**src/rtl/pcs_pkg.sv**
```systemverilog
// ============================================================================
// Module : pcs_pkg
// Brief  : Shared constants and lock-FSM state type for the 10GBASE-R RX PCS.
// Rev    : 1.0  initial release
// ============================================================================
`default_nettype none

package pcs_pkg;

  localparam logic [1:0] SH_DATA = 2'b01;
  localparam logic [1:0] SH_CTRL = 2'b10;
  localparam int         BLOCK_W = 66;
  localparam int         BUF_W   = 2 * BLOCK_W - 2;

  typedef enum logic [1:0] {
    LOCK_INIT = 2'd0,
    RESET_CNT = 2'd1,
    TEST_SH   = 2'd2,
    SLIP      = 2'd3
  } lock_state_t;

  function automatic logic sh_is_valid(input logic [1:0] sh);
    return (sh == SH_DATA) || (sh == SH_CTRL);
  endfunction

endpackage

`default_nettype wire

```
**src/rtl/rx_gearbox_64_66.sv**
```systemverilog
// ============================================================================
// Module : rx_gearbox_64_66
// Brief  : 64-bit to 66-bit RX gearbox with single-bit slip for block alignment.
// Rev    : 1.0  initial release
// ============================================================================
`default_nettype none

module rx_gearbox_64_66
  import pcs_pkg::*;
(
  input  logic               i_clk,
  input  logic               i_reset_n,
  input  logic [63:0]        i_rxd,
  input  logic               i_rxd_valid,
  input  logic               i_slip,
  output logic [BLOCK_W-1:0] o_block,
  output logic               o_valid,
  output logic               o_slipped
);

  logic [BUF_W-1:0]   r_buf;
  logic [7:0]         r_fill;
  logic               r_slip_pend;
  logic [BLOCK_W-1:0] r_block;
  logic               r_valid;
  logic               r_slipped;

  logic [BUF_W-1:0]   w_buf_app;
  logic [BUF_W-1:0]   w_buf_nxt;
  logic [7:0]         w_fill_app;
  logic [7:0]         w_fill_nxt;
  logic               w_slip_pend_nxt;
  logic               w_emit;
  logic               w_do_slip;

  // Fill never exceeds 65 before an append, so the appended word always fits.
  always_comb begin
    w_buf_app       = r_buf | ({{(BUF_W-64){1'b0}}, i_rxd} << r_fill);
    w_fill_app      = r_fill + 8'd64;
    w_emit          = i_rxd_valid && (w_fill_app >= 8'd66);
    w_do_slip       = w_emit && r_slip_pend && (w_fill_app >= 8'd67);
    w_buf_nxt       = r_buf;
    w_fill_nxt      = r_fill;
    w_slip_pend_nxt = r_slip_pend | i_slip;
    if (i_rxd_valid) begin
      w_buf_nxt  = w_buf_app;
      w_fill_nxt = w_fill_app;
    end
    if (w_do_slip) begin
      w_buf_nxt       = w_buf_app >> 67;
      w_fill_nxt      = w_fill_app - 8'd67;
      w_slip_pend_nxt = i_slip;
    end else if (w_emit) begin
      w_buf_nxt  = w_buf_app >> 66;
      w_fill_nxt = w_fill_app - 8'd66;
    end
  end

  always_ff @(posedge i_clk or negedge i_reset_n) begin
    if (!i_reset_n) begin
      r_buf       <= '0;
      r_fill      <= '0;
      r_slip_pend <= 1'b0;
      r_block     <= '0;
      r_valid     <= 1'b0;
      r_slipped   <= 1'b0;
    end else begin
      r_buf       <= w_buf_nxt;
      r_fill      <= w_fill_nxt;
      r_slip_pend <= w_slip_pend_nxt;
      r_valid     <= w_emit;
      r_slipped   <= w_do_slip;
      if (w_emit) begin
        r_block <= w_do_slip ? w_buf_app[66:1] : w_buf_app[65:0];
      end
    end
  end

  assign o_block   = r_block;
  assign o_valid   = r_valid;
  assign o_slipped = r_slipped;

endmodule

`default_nettype wire

```
**src/rtl/pcs_rx_block_sync.sv**
```systemverilog
// ============================================================================
// Module : pcs_rx_block_sync
// Brief  : 10GBASE-R RX gearbox plus sync-header block lock state machine.
// Rev    : 1.0  initial release
// ============================================================================
`default_nettype none

module pcs_rx_block_sync
  import pcs_pkg::*;
#(
  parameter int SH_CNT_MAX     = 64,
  parameter int SH_INVALID_MAX = 16
) (
  input  logic        i_clk,
  input  logic        i_reset_n,
  input  logic [63:0] i_rxd,
  input  logic        i_rxd_valid,
  output logic [1:0]  o_header,
  output logic [63:0] o_data,
  output logic        o_valid,
  output logic        o_block_lock,
  output logic        o_header_err
);

  localparam int CNT_W = $clog2(SH_CNT_MAX + 1);
  localparam int INV_W = $clog2(SH_INVALID_MAX + 1);

  logic [BLOCK_W-1:0] w_block;
  logic               w_valid;
  logic               w_slipped;
  logic               w_slip;
  logic               w_sh_valid;

  lock_state_t        r_state;
  lock_state_t        w_state_nxt;
  logic [CNT_W-1:0]   r_sh_cnt;
  logic [CNT_W-1:0]   w_sh_cnt_nxt;
  logic [CNT_W-1:0]   w_cnt_base;
  logic [CNT_W-1:0]   w_cnt_inc;
  logic [INV_W-1:0]   r_sh_inv;
  logic [INV_W-1:0]   w_sh_inv_nxt;
  logic [INV_W-1:0]   w_inv_base;
  logic [INV_W-1:0]   w_inv_inc;
  logic               r_block_lock;
  logic               w_block_lock_nxt;

  rx_gearbox_64_66 u_gearbox (
    .i_clk       (i_clk),
    .i_reset_n   (i_reset_n),
    .i_rxd       (i_rxd),
    .i_rxd_valid (i_rxd_valid),
    .i_slip      (w_slip),
    .o_block     (w_block),
    .o_valid     (w_valid),
    .o_slipped   (w_slipped)
  );

  assign w_sh_valid = sh_is_valid(w_block[1:0]);

  always_ff @(posedge i_clk or negedge i_reset_n) begin
    if (!i_reset_n) begin
      r_state      <= LOCK_INIT;
      r_sh_cnt     <= '0;
      r_sh_inv     <= '0;
      r_block_lock <= 1'b0;
    end else begin
      r_state      <= w_state_nxt;
      r_sh_cnt     <= w_sh_cnt_nxt;
      r_sh_inv     <= w_sh_inv_nxt;
      r_block_lock <= w_block_lock_nxt;
    end
  end

  // RESET_CNT clears the counters and still counts a block arriving that cycle.
  always_comb begin
    w_state_nxt      = r_state;
    w_sh_cnt_nxt     = r_sh_cnt;
    w_sh_inv_nxt     = r_sh_inv;
    w_block_lock_nxt = r_block_lock;
    w_slip           = 1'b0;
    w_cnt_base       = (r_state == RESET_CNT) ? '0 : r_sh_cnt;
    w_inv_base       = (r_state == RESET_CNT) ? '0 : r_sh_inv;
    w_cnt_inc        = w_cnt_base + CNT_W'(1);
    w_inv_inc        = w_inv_base + {{(INV_W-1){1'b0}}, ~w_sh_valid};
    case (r_state)
      LOCK_INIT: begin
        w_block_lock_nxt = 1'b0;
        w_state_nxt      = RESET_CNT;
      end
      RESET_CNT, TEST_SH: begin
        w_sh_cnt_nxt = w_cnt_base;
        w_sh_inv_nxt = w_inv_base;
        w_state_nxt  = TEST_SH;
        if (w_valid) begin
          w_sh_cnt_nxt = w_cnt_inc;
          w_sh_inv_nxt = w_inv_inc;
          // Loss of lock wins over a window end on the same block.
          if (!w_sh_valid && (w_inv_inc == INV_W'(SH_INVALID_MAX))) begin
            w_block_lock_nxt = 1'b0;
            w_state_nxt      = SLIP;
            w_slip           = 1'b1;
          end else if (!w_sh_valid && !r_block_lock) begin
            w_state_nxt = SLIP;
            w_slip      = 1'b1;
          end else if (w_cnt_inc == CNT_W'(SH_CNT_MAX)) begin
            if (w_inv_inc == '0) begin
              w_block_lock_nxt = 1'b1;
            end
            w_state_nxt = RESET_CNT;
          end
        end
      end
      SLIP: begin
        if (w_valid && w_slipped) begin
          w_state_nxt = RESET_CNT;
        end
      end
      default: begin
        w_state_nxt = LOCK_INIT;
      end
    endcase
  end

  assign o_header     = w_block[1:0];
  assign o_data       = w_block[65:2];
  assign o_valid      = w_valid;
  assign o_block_lock = r_block_lock;
  assign o_header_err = w_valid & ~w_sh_valid;

endmodule

`default_nettype wire
```
**config.mk**
```make
export PLATFORM = asap7
export DESIGN_NAME = pcs_rx_block_sync
export DESIGN_NICKNAME = d
export VERILOG_FILES = /design/src/rtl/pcs_pkg.sv /design/src/rtl/rx_gearbox_64_66.sv /design/src/rtl/pcs_rx_block_sync.sv
export SDC_FILE = /design/constraint.sdc
export NUM_CORES = 1
export LEC_CHECK = 0
export BUFFER_PORTS_ARGS = -buffer_cell BUFx2_ASAP7_75t_R
export CORE_MARGIN = 2.5
export CORE_UTILIZATION = 35
export CORNER = TC
export DETAILED_ROUTE_END_ITERATION = 8
export GPL_TIMING_DRIVEN = 0
export HOLD_SLACK_MARGIN = 12.0
export MAX_ROUTING_LAYER = M5
export SYNTH_ARGS = -nofsm -noshare
export SYNTH_HDL_FRONTEND = slang
export SYNTH_SLANG_ARGS = --single-unit
```
**constraint.sdc**
```tcl
# times in ps, capacitances in fF
create_clock -name i_clk -period 404 [get_ports i_clk]
set_input_delay 40.4 -clock i_clk [delete_from_list [all_inputs] [get_ports i_clk]]
set_output_delay 40.4 -clock i_clk [all_outputs]
set_load 0.5 [all_outputs]
```
[After elaboration in Yosys (flattened, before gate mapping)]
Index checks and enable logic that the tools add are counted.
Cells by class
  add/subtract/negate cells: 5
  magnitude comparators: 2
  eq/ne operators: 12
  shift operators: 1
  multiplexer cells: 28
  bitwise logic cells: 4
  reductions and logical operators: 15
Operators with widths (count)
  130-bit 2-to-1 mux: 3
  130-bit OR: 1
  64-bit by 8-bit left shift with 130-bit output: 1
  66-bit 2-to-1 mux: 1
  8-bit 2-to-1 mux: 3
  8-bit by 7-bit greater-or-equal comparator with 1-bit output, second input constant: 2
  8-bit by 7-bit subtractor with 8-bit output, second input constant: 2
  7-bit 2-to-1 mux: 2
  1-bit 2-to-1 mux: 10
  2-bit 2-to-1 mux: 5
  5-bit 2-to-1 mux: 2
  3-bit inequality test, second input constant: 3
  8-bit by 7-bit adder with 8-bit output, second input constant: 1
  7-bit by 1-bit adder with 7-bit output, second input constant: 1
  7-bit == test, second input constant: 1
  2-bit == test, second input constant: 3
  1-bit logical AND: 6
  2-bit case mux with 3 select lines: 1
  5-bit by 1-bit adder with 5-bit output: 1
  5-bit == test, second input constant: 1
  5-bit zero test: 1
  5-bit AND reduction: 1
  2-bit by 1-bit == test with 1-bit output, second input constant: 2
  3-bit nonzero test: 1
  11 further kinds: 12
Word-level totals
  bits in registers: 222
  output and inout port bits: 69
  logic and storage cells: 77

[Logic depth before layout (Yosys ltp)]
Gate-level depths: netlist of the first run.
  depth after elaboration: 11
  mapped depth: 11
  mapped depth without buffers: 9

[Modules after synthesis]
From an unflattened synthesis of the first run, not the netlist that was laid out.
Second synthesis, totals
  cells, all modules: 2325
  area, all modules: 304.882 um2
By module, submodules not included
  rx_gearbox_64_66: instances 1, cells an instance 2214, area each 289.850 um2, sequential area each 78.470 um2
  pcs_rx_block_sync: instances 1, cells an instance 111, area each 15.032 um2, sequential area each 5.686 um2

[Worst setup path after synthesis of the first run]
No wires, ideal clock.
  path kind: flip-flop to flip-flop
  from: register u_gearbox.r_fill[1]
  to: register u_gearbox.r_buf[21]
  data arrival time: 377.5 ps
  data required time: 378.0 ps
  path slack: 0.4 ps
  stages on the path, launching flop included: 10
  buffers on the path: 2
  clock period less this slack: 403.6 ps
  cells stage by stage: DFFASRHQNx1 BUFx4f BUFx2 OA211x2 OR3x1 AO33x2 OR3x1 OA211x2 OA221x2 AOI21x1
Between the ends
  word-level cells in the longest chain between the ends: 6
  elaborated cells between the ends (all ways): 12
  those cells by class: 1 x add/sub; 2 x order compare; 1 x shift; 3 x mux; 1 x bitwise; 4 x reduce/logical
RTL lines
  start: declaration: RTL line rx_gearbox_64_66.sv:22  | logic [7:0] r_fill;
  start signal: assignment: RTL line rx_gearbox_64_66.sv:69  | r_fill <= w_fill_nxt;
  8-bit by 7-bit adder with 8-bit output: RTL line rx_gearbox_64_66.sv:39  | w_fill_app = r_fill + 8'd64;
  8-bit by 7-bit greater-or-equal comparator with 1-bit output: RTL line rx_gearbox_64_66.sv:40  | w_emit = i_rxd_valid && (w_fill_app >= 8'd66);
  1-bit logical AND: RTL line rx_gearbox_64_66.sv:40
  1-bit logical AND (2 in a row): RTL line rx_gearbox_64_66.sv:41  | w_do_slip = w_emit && r_slip_pend && (w_fill_app >= 8'd67);
  3-bit nonzero test (no line) / 130-bit 2-to-1 mux (equally long branches)
  end signal: assignment: RTL line rx_gearbox_64_66.sv:68  | r_buf <= w_buf_nxt;
  end: declaration: RTL line rx_gearbox_64_66.sv:21  | logic [BUF_W-1:0] r_buf;
Several ways; a longest one is shown, not always the timed one. The select of a mux whose other input is x is not followed.
A chain may end at the register's enable or synchronous reset.

[Worst setup path in the final report of the first run]
  from: register u_gearbox.r_fill[1]
  to: register u_gearbox.r_buf[48]
Same word-level chain as after synthesis.

==> qor.yml, run 1 <==
place:
  numPortBuffers: 134
  dpl_cell_area_sq_um: 316
  dp_cells: 2822
  gp_congestion: 0.833
  hpwl_um: 10000
  pre_cts_slack_ps: -87.5
setup_path:
  end_kind: "register"
  path_cells: "BUFx6f, BUFx12f, BUFx12f, NAND2x2, OA211x2, OR3x1, AO33x2, AO221x1, OA221x2, OA222x2, OAI21x1"
  cp.depth: 11
  slowest_delay_ps: 60
  critPathCapture: "u_gearbox.r_buf[48]"
  startpoint: "u_gearbox.r_fill[1]"
  crit_fanout: 6
  worstSetupStartpointType: "register"
  crit_type: "reg -> reg"
  rrSetupSlack_ps: -44
  worst-path-buf-inv: 3
  critical_path.top_delay_family: "compound AO/OA/AOI/OAI gates"
  critPathRequiredTime_ps: 464
  path_common_cell: "BUFx12f"
  arrival_ps: 508
  worst_r2r_endpoint: "u_gearbox.r_buf[48]"
  ff2ff_path_depth: 11
  r2r_start: "u_gearbox.r_fill[1]"
  slowest_stage: "DFFASRHQNx1"
cells_and_area:
  drive_above_1_share_pct: 43.5
  antenna_cells: 0
  fillCellCount: 4115
  nets: 2749
  seq_area_sq_um: 84.2
  multi_input_area_sq_um: 182
  final_cells: 2953
  fin_area_sq_um: 339
  syn_to_final_growth_pct: 18.1
synth:
  synth_top_cell_by_area: "DFFASRHQNx1"
  ys_seq_area_share_pct: 29.3
  async_reset_ff_share_pct: 100
  syn_area_sq_um: 288
  ys_ff_latch: 222
  synth.most_common_cell: "OA211x2"
  synth-main-ff-cell: "DFFASRHQNx1"
  yosysWarningCount: 1
  synth_area_leaders: "DFFASRHQNx1 (29%), OA211x2 (9.3%), OR3x1 (6.5%), BUFx2 (4.5%), OA21x2 (4.3%)"
  post_synth_and_or_nand_nor_area_fraction_pct: 18.9
  syn_inst: 2201
  synth_cell_type_count: 46
  synth_top_area_share_pct: 29.3
  synth_comb_area_leader: "compound AO/OA/AOI/OAI gates"
  synth_commonest_cells: "OA211x2 (229), DFFASRHQNx1 (222), OR3x1 (214)"
  synth_xor_area_share_pct: 0.614
  synthAdderAreaFrac_pct: 0
  synth_compound_area_share_pct: 42.6
  avgSynthCellArea_sq_um: 0.131
detailed_routing:
  ant_nets: 0
  drt_pass1_iterations: 7
  drc: 0
  drt-wirelength-per-cell_um: 4.31
  vias: 29400
  drt-total-wl_um: 12700
  dr_wl_m4_um: 2610
  dr_wl_m3_um: 5710
  drt-m2-wl_um: 3900
  vias_per_cell: 9.96
  drt_iter0_markers: 1023
run_status:
  violations: "negative setup slack"
  status: "finished with violations"
floorplan:
  die-area_sq_um: 1130
  start_util_pct: 35.4
  coreArea_sq_um: 811
  fp.dieH_um: 33.7
  die_x_um: 33.7
  io_pins: 136
  rows: 105
timing:
  fmax_mhz: 2230
  finalWorstSetupSlack_ps: -44.4
  skew_ps: 8.17
  period_minus_slack_ps: 448
  rsz0062_at_grt: "true"
  drv_slew: 0
  hold_violations: 0
  maxSlewHeadroom_pct: 47.0
  tns_ps: -3842
  tightest_slew_ps: 170
  fin_crit_sh_pct: 111
  setup_viol: 172
global_routing:
  grt_use_total_pct: 16.4
  grt_max_degree: 77
  m2_usage_pct: 27.5
  use_m4_pct: 6.97
  grt.busiest_layer: "M2"
  overflow: 0
  grt_pass1_vias: 23400
  m3_usage_pct: 24.3
  grt_first_pass_wirelength_um: 17100
pwr:
  total_power_mw: 8.38
  ir_drop_mv: 6.93
  leakage_nw: 242
  p_per_area_nw_per_um2: 24700
job:
  drv_cap: 0
cts:
  htreeDepth: 1
  cts_tree: "built"
  root_buffer: "BUFx8"
  cts.sinks: 222
  clkTransAtPathRegs_ps: 19
  clock_tree.buffer_depth: 3
  insertion_delay_ps: 86
  cts_inserted_buffers: 15
hold_path:
  min_path_type: "in -> async"
what timing repair did:
| action | CTS | global route |
|---|---|---|
| endpoints found under the hold margin | 146 | 0 |
| hold buffers | 4 | 0 |
| setup buffers | 79 | 15 |
| endpoints found under the setup margin | 206 | 188 |
| pin swaps | 180 | 79 |
| cloned | 8 | 0 |
| gates resized for setup | 182 | 43 |
stage by stage:
| step | utilization (%) | hold WS, ps |
|---|---|---|
| floorplan | - | 19.2 |
| global placement | 38.8 | 55.9 |
| detailed placement | 38.9 | 44.3 |
| CTS | 41.4 | 17.0 |
| global route | 41.8 | 19.4 |
| finish | 41.8 | 18.2 |
worst reg2reg max path: cells and delay by family (launching register included):
family	cells	stage delay, ps
compound gates	6	233
buf+inv	3	72
flops	1	60
simple gates	2	57
state kept, by name (all words and copies together), names as in the netlist:
name                   cells
r_sh_cnt                   7
u_gearbox.r_buf          130
r_sh_inv                   5
o_block_lock               1
u_gearbox.r_slip_pend      1
u_gearbox.o_block         66
u_gearbox.o_slipped        1
u_gearbox.o_valid          1
r_state                    2
u_gearbox.r_fill           8
where the power goes:
| group | total [mW] | internal (mW) | leakage [nW] | switching [mW] |
|---|---|---|---|---|
| sequential | 1.28 | 1.06 | 37.5 | 0.217 |
| combinational | 6.58 | 2.90 | 196 | 3.68 |
| clock | 0.524 | 0.274 | 8.47 | 0.250 |
| total | 8.38 | 4.23 | 242 | 4.15 |
area by class of cell:
type	instances	share of cell area, %
plain buffers	195	5.61
clock buffers	21	1.53
clock inverters	4	0.168
inverters	208	2.73
multi-input cells	1575	53.5
flip-flops and latches	222	24.8
well taps	263	2.26
tie cells	222	2.86
repair buffers	243	6.55
cell usage in the layout, fill, tap and decap left out, types with 45 or more instances in the layout:
cell | synthesis | layout
AND2x2 | 75 | 71
AND3x1 | 61 | 58
AO21x1 | 128 | 120
AO33x2 | 69 | 69
AOI21x1 | 45 | 45
BUFx2 | 176 | 264
BUFx3 | 7 | 95
BUFx6f | 3 | 47
DFFASRHQNx1 | 222 | 222
INVx1 | 206 | 202
NAND2x1 | 141 | 120
OA211x2 | 229 | 229
OA21x2 | 121 | 121
OAI21x1 | 59 | 59
OAI22x1 | 57 | 57
OR3x1 | 214 | 200
TIEHIx1 | 1 | 222
kinds of logic (layout without fill, tap and decap cells):
logic type                count (synthesis)  count (layout)
AOI/OAI and AO/OA                       955             955
xor gates and xnor gates                 11              11
buffers and inverters                   403             671
DFF                                     222             222
other                                     1             222
and+or+nand+nor                         609             609
worst min path at each step:
stage	endpoint	cells past startpoint	slack, ps
2_1_floorplan	o_block_lock	0	19
3_3_place_gp	u_gearbox.r_buf[46]	1	56
3_5_place_dp	u_gearbox.o_block[35]	1	44
4_1_cts	u_gearbox.o_block[12]	5	17
5_1_grt	u_gearbox.o_block[12]	5	19
6_report	u_gearbox.o_block[12]	5	18
layer usage:
layer	part of all wire, %	vias up
M5	4.0	0
M6	0	0
M2	31	16000
M1	-	9141
M4	20	502
M3	45	3799
M7	0	-
Note: power is estimated with default switching activity, not from simulation.
==> inputs of run 2 (changes only) <==
- CORE_MARGIN: 2.5 -> not set
- CTS_BUF_LIST: not set -> BUFx8_ASAP7_75t_R
==> run 2 against run 1 <==
The run still ends with negative setup slack unresolved. Critical endpoint is now u_gearbox.r_buf[21]. Cell count is 0.75% higher. Total power about the same. Die area fell by 17%. Non-clock buffer count down 2. Wire length is 1.3% lower. Utilization is essentially flat. Critical path type unchanged. Critical path depth down 3. Global-route usage is 3.7 points higher. Worst hold slack lost 3.5 ps. Sequential cell count unchanged.
==> qor.yml, run 2 (synthesis results as in run 1) <==
run_status:
  status: "finished with violations"  # unchanged
  violations: "negative setup slack"  # unchanged
timing:
  skew_ps: 8.39  # was 8.17 ps
  fmax_mhz: 2210  # was 2230 MHz
  tns_ps: -4374  # was -3842 ps
  maxSlewHeadroom_pct: 44.4  # was 47.0%
  period_minus_slack_ps: 452  # was 448 ps
  rsz0062_at_grt: "true"  # unchanged
  fin_crit_sh_pct: 112  # was 111%
  finalWorstSetupSlack_ps: -47.9  # was -44.4 ps
  drv_slew: 0  # unchanged
  hold_violations: 0  # unchanged
  tightest_slew_ps: 178  # was 170 ps
  setup_viol: 176  # was 172
cts:
  htreeDepth: 1  # unchanged
  insertion_delay_ps: 91  # was 86 ps
  cts.sinks: 222  # unchanged
  root_buffer: "BUFx8"  # unchanged
  clkTransAtPathRegs_ps: 18  # was 19 ps
  cts_inserted_buffers: 27  # was 15
  cts_tree: "built"  # unchanged
  clock_tree.buffer_depth: 3  # unchanged
place:
  numPortBuffers: 134  # unchanged
  hpwl_um: 9870  # was 10000 um
  gp_congestion: 0.847  # was 0.833
setup_path:
  critPathCapture: "u_gearbox.r_buf[21]"  # was u_gearbox.r_buf[48]
  r2r_start: "u_gearbox.r_fill[4]"  # was u_gearbox.r_fill[1]
  startpoint: "u_gearbox.r_fill[4]"  # was u_gearbox.r_fill[1]
  critPathRequiredTime_ps: 472  # was 464 ps
  crit_type: "reg -> reg"  # unchanged
  ff2ff_path_depth: 8  # was 11
  crit_fanout: 10  # was 6
  arrival_ps: 520  # was 508 ps
  worstSetupStartpointType: "register"  # unchanged
  rrSetupSlack_ps: -48  # was -44 ps
  end_kind: "register"  # unchanged
  worst_r2r_endpoint: "u_gearbox.r_buf[21]"  # was u_gearbox.r_buf[48]
cells_and_area:
  fin_util_pct: 41.8  # about the same
  nets: 2759  # was 2749
  antenna_cells: 0  # unchanged
  layout_commonest_cell: "BUFx2"  # unchanged
  largest_register_ff_count: 130  # unchanged
  drive_above_1_share_pct: 43.3  # was 43.5%
  largest_register: "u_gearbox.r_buf"  # unchanged
  multi_input_area_sq_um: 181  # was 182 sq um
  final_cell_mix: "BUFx2 (269), OA211x2 (229), DFFASRHQNx1 (222), TIEHIx1 (222), INVx1 (209)"  # was BUFx2 (264), OA211x2 (229), DFFASRHQNx1 (222), TIEHIx1 (222), INVx1 (202)
  fillCellCount: 4134  # was 4115
  seq_area_sq_um: 84.2  # unchanged
  syn_to_final_growth_pct: 18.0  # was 18.1%
detailed_routing:
  vias_per_cell: 9.93  # was 9.96
  ant_nets: 0  # unchanged
  drc: 0  # unchanged
  drt-total-wl_um: 12600  # was 12700 um
  vias: 29500  # was 29400
  drt_iter0_markers: 1029  # was 1023
  drt_pass1_iterations: 6  # was 7
  drt-wirelength-per-cell_um: 4.22  # was 4.31 um
floorplan:
  rows: 105  # unchanged
  start_util_pct: 35.4  # unchanged
  coreArea_sq_um: 811  # unchanged
  fp.dieH_um: 30.7  # was 33.7 um
  io_pins: 136  # unchanged
  die-area_sq_um: 940  # was 1130 sq um
  die_x_um: 30.7  # was 33.7 um
pwr:
  ir_drop_mv: 6.36  # was 6.93 mV
  p_per_area_nw_per_um2: 24700  # about the same
  leakage_nw: 241  # was 242 nW
hold_path:
  min_path_type: "in -> async"  # unchanged
global_routing:
  grt_pass1_vias: 23600  # was 23400
  grt_first_pass_wirelength_um: 17100  # about the same
  grt_max_degree: 74  # was 77
  overflow: 0  # unchanged
  grt_use_total_pct: 20.0  # was 16.4%
job:
  drv_cap: 0  # unchanged
[run 2: power breakdown]
group	switching, mW	internal [mW]	leakage [nW]	total (mW)
registers	0.216	1.06	37.5	1.28
logic	3.67	2.87	194	6.55
clock network	0.256	0.300	8.97	0.556
[run 2: how the worst min path moves through the flow]
stage | to | from | slack, ps
after floorplan | o_block_lock | i_reset_n | 19
after global placement | u_gearbox.r_buf[46] | u_gearbox.r_buf[46] | 56
after detailed placement | u_gearbox.o_block[11] | i_reset_n | 49
after CTS | u_gearbox.r_buf[13] | i_reset_n | 14
after global routing | u_gearbox.r_buf[13] | i_reset_n | 14
final | u_gearbox.r_buf[13] | i_reset_n | 15
[run 2: layout make-up]
type                    instances  share of cell area, %
tie cells                     222                   2.86
multi-input cells            1575                   53.3
repair buffers                241                   6.44
clock inverters                14                  0.223
well taps                     263                   2.26
flip-flops and latches        222                   24.8
clock buffers                  35                   1.80
inverters                     208                   2.73
plain buffers                 195                   5.55
[run 2: metal layers]
| layer | share of wire (%) | global-route usage, % | routed length (um) |
|---|---|---|---|
| M3 | 46 | 30.6 | 5790 |
| M6 | 0 | - | 0 |
| M7 | 0 | - | 0 |
| M5 | 3.3 | 2.67 | 416 |
| M4 | 19 | 6.10 | 2430 |
| M2 | 31 | 35.7 | 3930 |
[run 2: worst max-delay path, cell delays in order (launching register included)]
cell and delay [ps]:
DFFASRHQNx1 77, INVx1 58, AND2x2 52, BUFx2 40
AO33x2 48, AO221x1 47, OA211x2 46, OA221x2 42
AOI21x1 12
[run 2: per-stage QoR]
step | instance area (sq um) | total power [mW] | hold WS (ps) | worst slack, ps | cells
6_report | 339 | 8.38 | 14.7 | -47.9 | 2975
5_1_grt | 339 | 8.44 | 13.7 | -45.4 | 2975
4_1_cts | 336 | 8.00 | 13.8 | -34.0 | 2951
3_5_place_dp | 316 | 6.94 | 49.0 | -88.0 | 2822
3_3_place_gp | 315 | 6.91 | 55.9 | -86.9 | 2819
2_1_floorplan | 297 | 5.60 | 19.2 | 0.431 | 2422
[run 2: timing repair]
action | 4_1_cts | 5_1_grt
hold endpoints to repair | 56 | 0
pin swaps | 164 | 94
gates cloned | 8 | 2
endpoints found under the setup margin | 206 | 191
setup buffers | 68 | 22
hold buffers | 4 | 0
==> inputs of run 3 (changes only) <==
--- a/config.mk
+++ b/config.mk
@@ -6,4 +6,5 @@
 export NUM_CORES = 1
 export LEC_CHECK = 0
+export ABC_AREA = 1
 export BUFFER_PORTS_ARGS = -buffer_cell BUFx2_ASAP7_75t_R
 export CORE_UTILIZATION = 35
@@ -14,4 +15,5 @@
 export HOLD_SLACK_MARGIN = 12.0
 export MAX_ROUTING_LAYER = M5
+export REMOVE_ABC_BUFFERS = 1
 export SYNTH_ARGS = -nofsm -noshare
 export SYNTH_HDL_FRONTEND = slang
==> constraint.sdc (replaced) <==
# times in ps, capacitances in fF
create_clock -name i_clk -period 404 [get_ports i_clk]
set_input_delay 80.8 -clock i_clk [delete_from_list [all_inputs] [get_ports i_clk]]
set_output_delay 80.8 -clock i_clk [all_outputs]
set_load 0.5 [all_outputs]
==> run 3 against run 2 <==
The flow still finishes with violations (negative setup slack). Cell count increased by 6.3%. Clock power rose by 19%. Highest routed layer unchanged. First-iteration DRC count down 40%. Sequential cell count stayed put. Total power fell by 8.2%. Die area up 6.7%. Critical path type unchanged.
==> qor.yml, run 3 <==
place:
  gp_congestion: 0.688  # was 0.847
  numPortBuffers: 135  # was 134
  hpwl_um: 7250  # was 9870 um
  dp_cells: 2970  # was 2822
  pre_cts_slack_ps: -552  # was -88.0 ps
timing:
  fmax_mhz: 2350  # was 2210 MHz
  rsz0062_at_grt: "true"  # unchanged
  hold_violations: 0  # unchanged
  setup_viol: 147  # was 176
  skew_ps: 6.28  # was 8.39 ps
  fin_crit_sh_pct: 105  # was 112%
  tightest_slew_ps: 237  # was 178 ps
  period_minus_slack_ps: 425  # was 452 ps
  finalWorstSetupSlack_ps: -21.1  # was -47.9 ps
  maxSlewHeadroom_pct: 26.0  # was 44.4%
  drv_slew: 0  # unchanged
floorplan:
  die_x_um: 31.7  # was 30.7 um
  io_pins: 136  # unchanged
  coreArea_sq_um: 871  # was 811 sq um
  fp.dieH_um: 31.7  # was 30.7 um
  die-area_sq_um: 1000  # was 940 sq um
  rows: 109  # was 105
  start_util_pct: 35.4  # about the same
setup_path:
  end_kind: "register"  # unchanged
  worst-path-buf-inv: 10  # was 2
  worstSetupStartpointType: "register"  # unchanged
  arrival_ps: 497  # was 520 ps
  path_cells: "BUFx6f, BUFx12f, INVx13, BUFx16f, NOR2x2, NAND2x2, AND2x6, BUFx24, CKINVDCx20, NOR2x2, BUFx6f, BUFx16f, BUFx16f, BUFx12f, AO22x2, AO21x1"  # was INVx1, AND2x2, BUFx2, AO33x2, AO221x1, OA211x2, OA221x2, AOI21x1
  slowest_delay_ps: 69  # was 77 ps
  critPathRequiredTime_ps: 476  # was 472 ps
  critical_path.top_delay_family: "buffers and inverters"  # was compound AO/OA/AOI/OAI gates
  slowest_stage: "DFFASRHQNx1"  # unchanged
  crit_fanout: 6  # was 10
  crit_type: "reg -> reg"  # unchanged
  path_common_cell: "BUFx16f"
pwr:
  p_seq_share_pct: 16.0  # was 15.3%
  p_sw_mw: 4.16  # was 4.14 mW
  power_switching_share_pct: 54.0  # was 49.5%
  ir_drop_mv: 5.88  # was 6.36 mV
  power.internal_mw: 3.54  # was 4.24 mW
  p_per_area_nw_per_um2: 20600  # was 24700 nW/um^2
  clockPowerShare_pct: 8.6  # was 6.6%
  leakage_nw: 287  # was 241 nW
  p_comb_share_pct: 75.3  # was 78.1%
  total_power_mw: 7.69  # was 8.38 mW
detailed_routing:
  dr_wl_m4_um: 1450  # was 2430 um
  drt-wirelength-per-cell_um: 3.23  # was 4.22 um
  drt_pass1_iterations: 4  # was 6
  drt-m2-wl_um: 3600  # was 3930 um
  vias_per_cell: 8.22  # was 9.93
  drt-total-wl_um: 10200  # was 12600 um
  ant_nets: 0  # unchanged
  dr_wl_m3_um: 4910  # was 5790 um
  drt_iter0_markers: 616  # was 1029
  drc: 0  # unchanged
  vias: 26000  # was 29500
global_routing:
  overflow: 0  # unchanged
  grt_use_total_pct: 15.3  # was 20.0%
  grt_max_degree: 82  # was 74
  grt_pass1_vias: 22200  # was 23600
  grt_first_pass_wirelength_um: 14300  # was 17100 um
synth:
  async_reset_ff_share_pct: 100  # unchanged
  synth.most_common_cell: "AOI21x1"  # was OA211x2
  avgSynthCellArea_sq_um: 0.126  # was 0.131 sq um
  synth_commonest_cells: "AOI21x1 (629), OAI21x1 (357), NAND2x1 (323)"  # was OA211x2 (229), DFFASRHQNx1 (222), OR3x1 (214)
  syn_inst: 2447  # was 2201
  synth_top_area_share_pct: 27.3  # was 29.3%
  ys_ff_latch: 222  # unchanged
  synth_top_cell_by_area: "DFFASRHQNx1"  # unchanged
  synth-main-ff-cell: "DFFASRHQNx1"  # unchanged
  yosysWarningCount: 1  # unchanged
  syn_area_sq_um: 308  # was 288 sq um
  synth_cell_type_count: 39  # was 46
  ys_seq_area_share_pct: 27.3  # was 29.3%
  synth_area_leaders: "DFFASRHQNx1 (27%), AOI21x1 (24%), OAI21x1 (14%), NAND2x1 (9.2%), NOR2x1 (4.7%)"  # was DFFASRHQNx1 (29%), OA211x2 (9.3%), OR3x1 (6.5%), BUFx2 (4.5%), OA21x2 (4.3%)
cts:
  cts_tree: "built"  # unchanged
  cts_inserted_buffers: 31  # was 27
  clkTransAtPathRegs_ps: 16  # was 18 ps
  root_buffer: "BUFx8"  # unchanged
  cts.sinks: 222  # unchanged
  htreeDepth: 1  # unchanged
  insertion_delay_ps: 92  # was 91 ps
  clock_tree.buffer_depth: 3  # unchanged
cells_and_area:
  fillCellCount: 4246  # was 4134
  largest_register_ff_count: 130  # unchanged
  multi_input_area_sq_um: 204  # was 181 sq um
  syn_to_final_growth_pct: 21.5  # was 18.0%
  largest_register: "u_gearbox.r_buf"  # unchanged
  drive_above_1_share_pct: 21.8  # was 43.3%
  antenna_cells: 0  # unchanged
  final_cells: 3163  # was 2975
  seq_area_sq_um: 84.2  # unchanged
  nets: 2932  # was 2759
  final_cell_mix: "AOI21x1 (629), OAI21x1 (357), NAND2x1 (272)"  # was BUFx2 (269), OA211x2 (229), DFFASRHQNx1 (222), TIEHIx1 (222), INVx1 (209)
  layout_commonest_cell: "AOI21x1"  # was BUFx2
job:
  drv_cap: 0  # unchanged
hold_path:
  min_path_type: "in -> reg"  # was in -> async
run_status:
  violations: "negative setup slack"  # unchanged
  status: "finished with violations"  # unchanged
[run 3: changes by cell type after synthesis, moves of 46 or more]
cell / change
OAI21x1: +298
BUFx2: -92
AOI21x1: +584
AO21x1: -51
OAI22x1: -47
OA211x2: -226
AO33x2: -69
AND3x1: -46
NOR2x1: +127
NAND2x1: +182
OA21x2: -78
OR3x1: -199
[run 3: power groups by stage]
stage	Clock (mW)	Combinational [mW]	Sequential, mW
global placement	0	4.51	1.42
floorplan	0	4.08	1.41
CTS	0.663	5.49	1.23
detailed placement	0	5.03	1.28
finish	0.663	5.80	1.23
global route	0.688	5.99	1.25
[run 3: worst paths after layout]
| path | start | slack, ps | end | depth (start not counted) |
|---|---|---|---|---|
| setup reg to reg | u_gearbox.r_fill[1] | -21 | u_gearbox.o_block[7] | 16 |
| setup / recovery | u_gearbox.r_fill[1] | -21 | u_gearbox.o_block[7] | 16 |
| hold reg to reg | r_sh_inv[4] | 57 | r_sh_inv[4] | 1 |
| max in group asynchronous | i_reset_n | 195 | u_gearbox.r_buf[2] | 4 |
| hold / removal | i_rxd_valid | 22 | u_gearbox.r_buf[87] | 2 |
| min in group asynchronous | i_reset_n | 26 | u_gearbox.o_block[54] | 3 |
[run 3: cell type report]
cell class / instances / share of cell area [%]
clock buffer: 46 / 2.15
clock inverter: 12 / 0.242
inverter: 200 / 3.18
multi-input combinational: 1852 / 54.6
sequential: 222 / 22.5
tap: 273 / 2.13
tie: 222 / 2.59
timing repair buffer: 327 / 12.2
timing repair inverter: 9 / 0.475
[run 3: kinds of logic after synthesis]
kind of cell / after synthesis / share of synthesized area (%)
flops: 222 / 27.3
other cells: 1 / 0.0142
buf+inv: 374 / 8.01
xor+xnor: 12 / 0.625
compound gates: 1206 / 45.4
simple gates: 632 / 18.7
[run 3: layer usage]
layer  global-route usage [%]  up-vias  share of wire [%]
M2                       28.3    14700                 35
M7                          -        -                  0
M1                          -     8991                  -
M3                       23.4     2069                 48
M4                       3.57      209                 14
M5                       2.09        0                2.6
M6                          -        0                  0
[run 3: worst register-to-register path: stages, from the launching register on]
cell and delay, ps:
DFFASRHQNx1 69, BUFx6f 28, BUFx12f 21, INVx13 9, BUFx16f 18, NOR2x2 14
NAND2x2 21, AND2x6 31, BUFx24 29, CKINVDCx20 18, NOR2x2 18, BUFx6f 22
BUFx16f 22, BUFx16f 26, BUFx12f 26, AO22x2 22, AO21x1 16
[run 3: metrics by stage]
step | TNS, ps | utilization (%) | instance area [sq um] | hold slack, ps
2_1_floorplan | -198730 | - | 302 | 54.8
3_3_place_gp | -308529 | 36.7 | 320 | 56.1
3_5_place_dp | -81108 | 38.9 | 338 | 56.9
4_1_cts | -293 | 41.8 | 364 | 18.4
5_1_grt | -3187 | 43.0 | 374 | 17.0
6_report | -1442 | 43.0 | 374 | 21.5
[run 3: what timing repair did]
action,CTS,global route
resized for setup,159,112
setup endpoints to repair,207,205
setup buffers,78,28
hold endpoints to repair,29,0
cloned,21,11
pin swaps,107,181
hold buffers,1,0
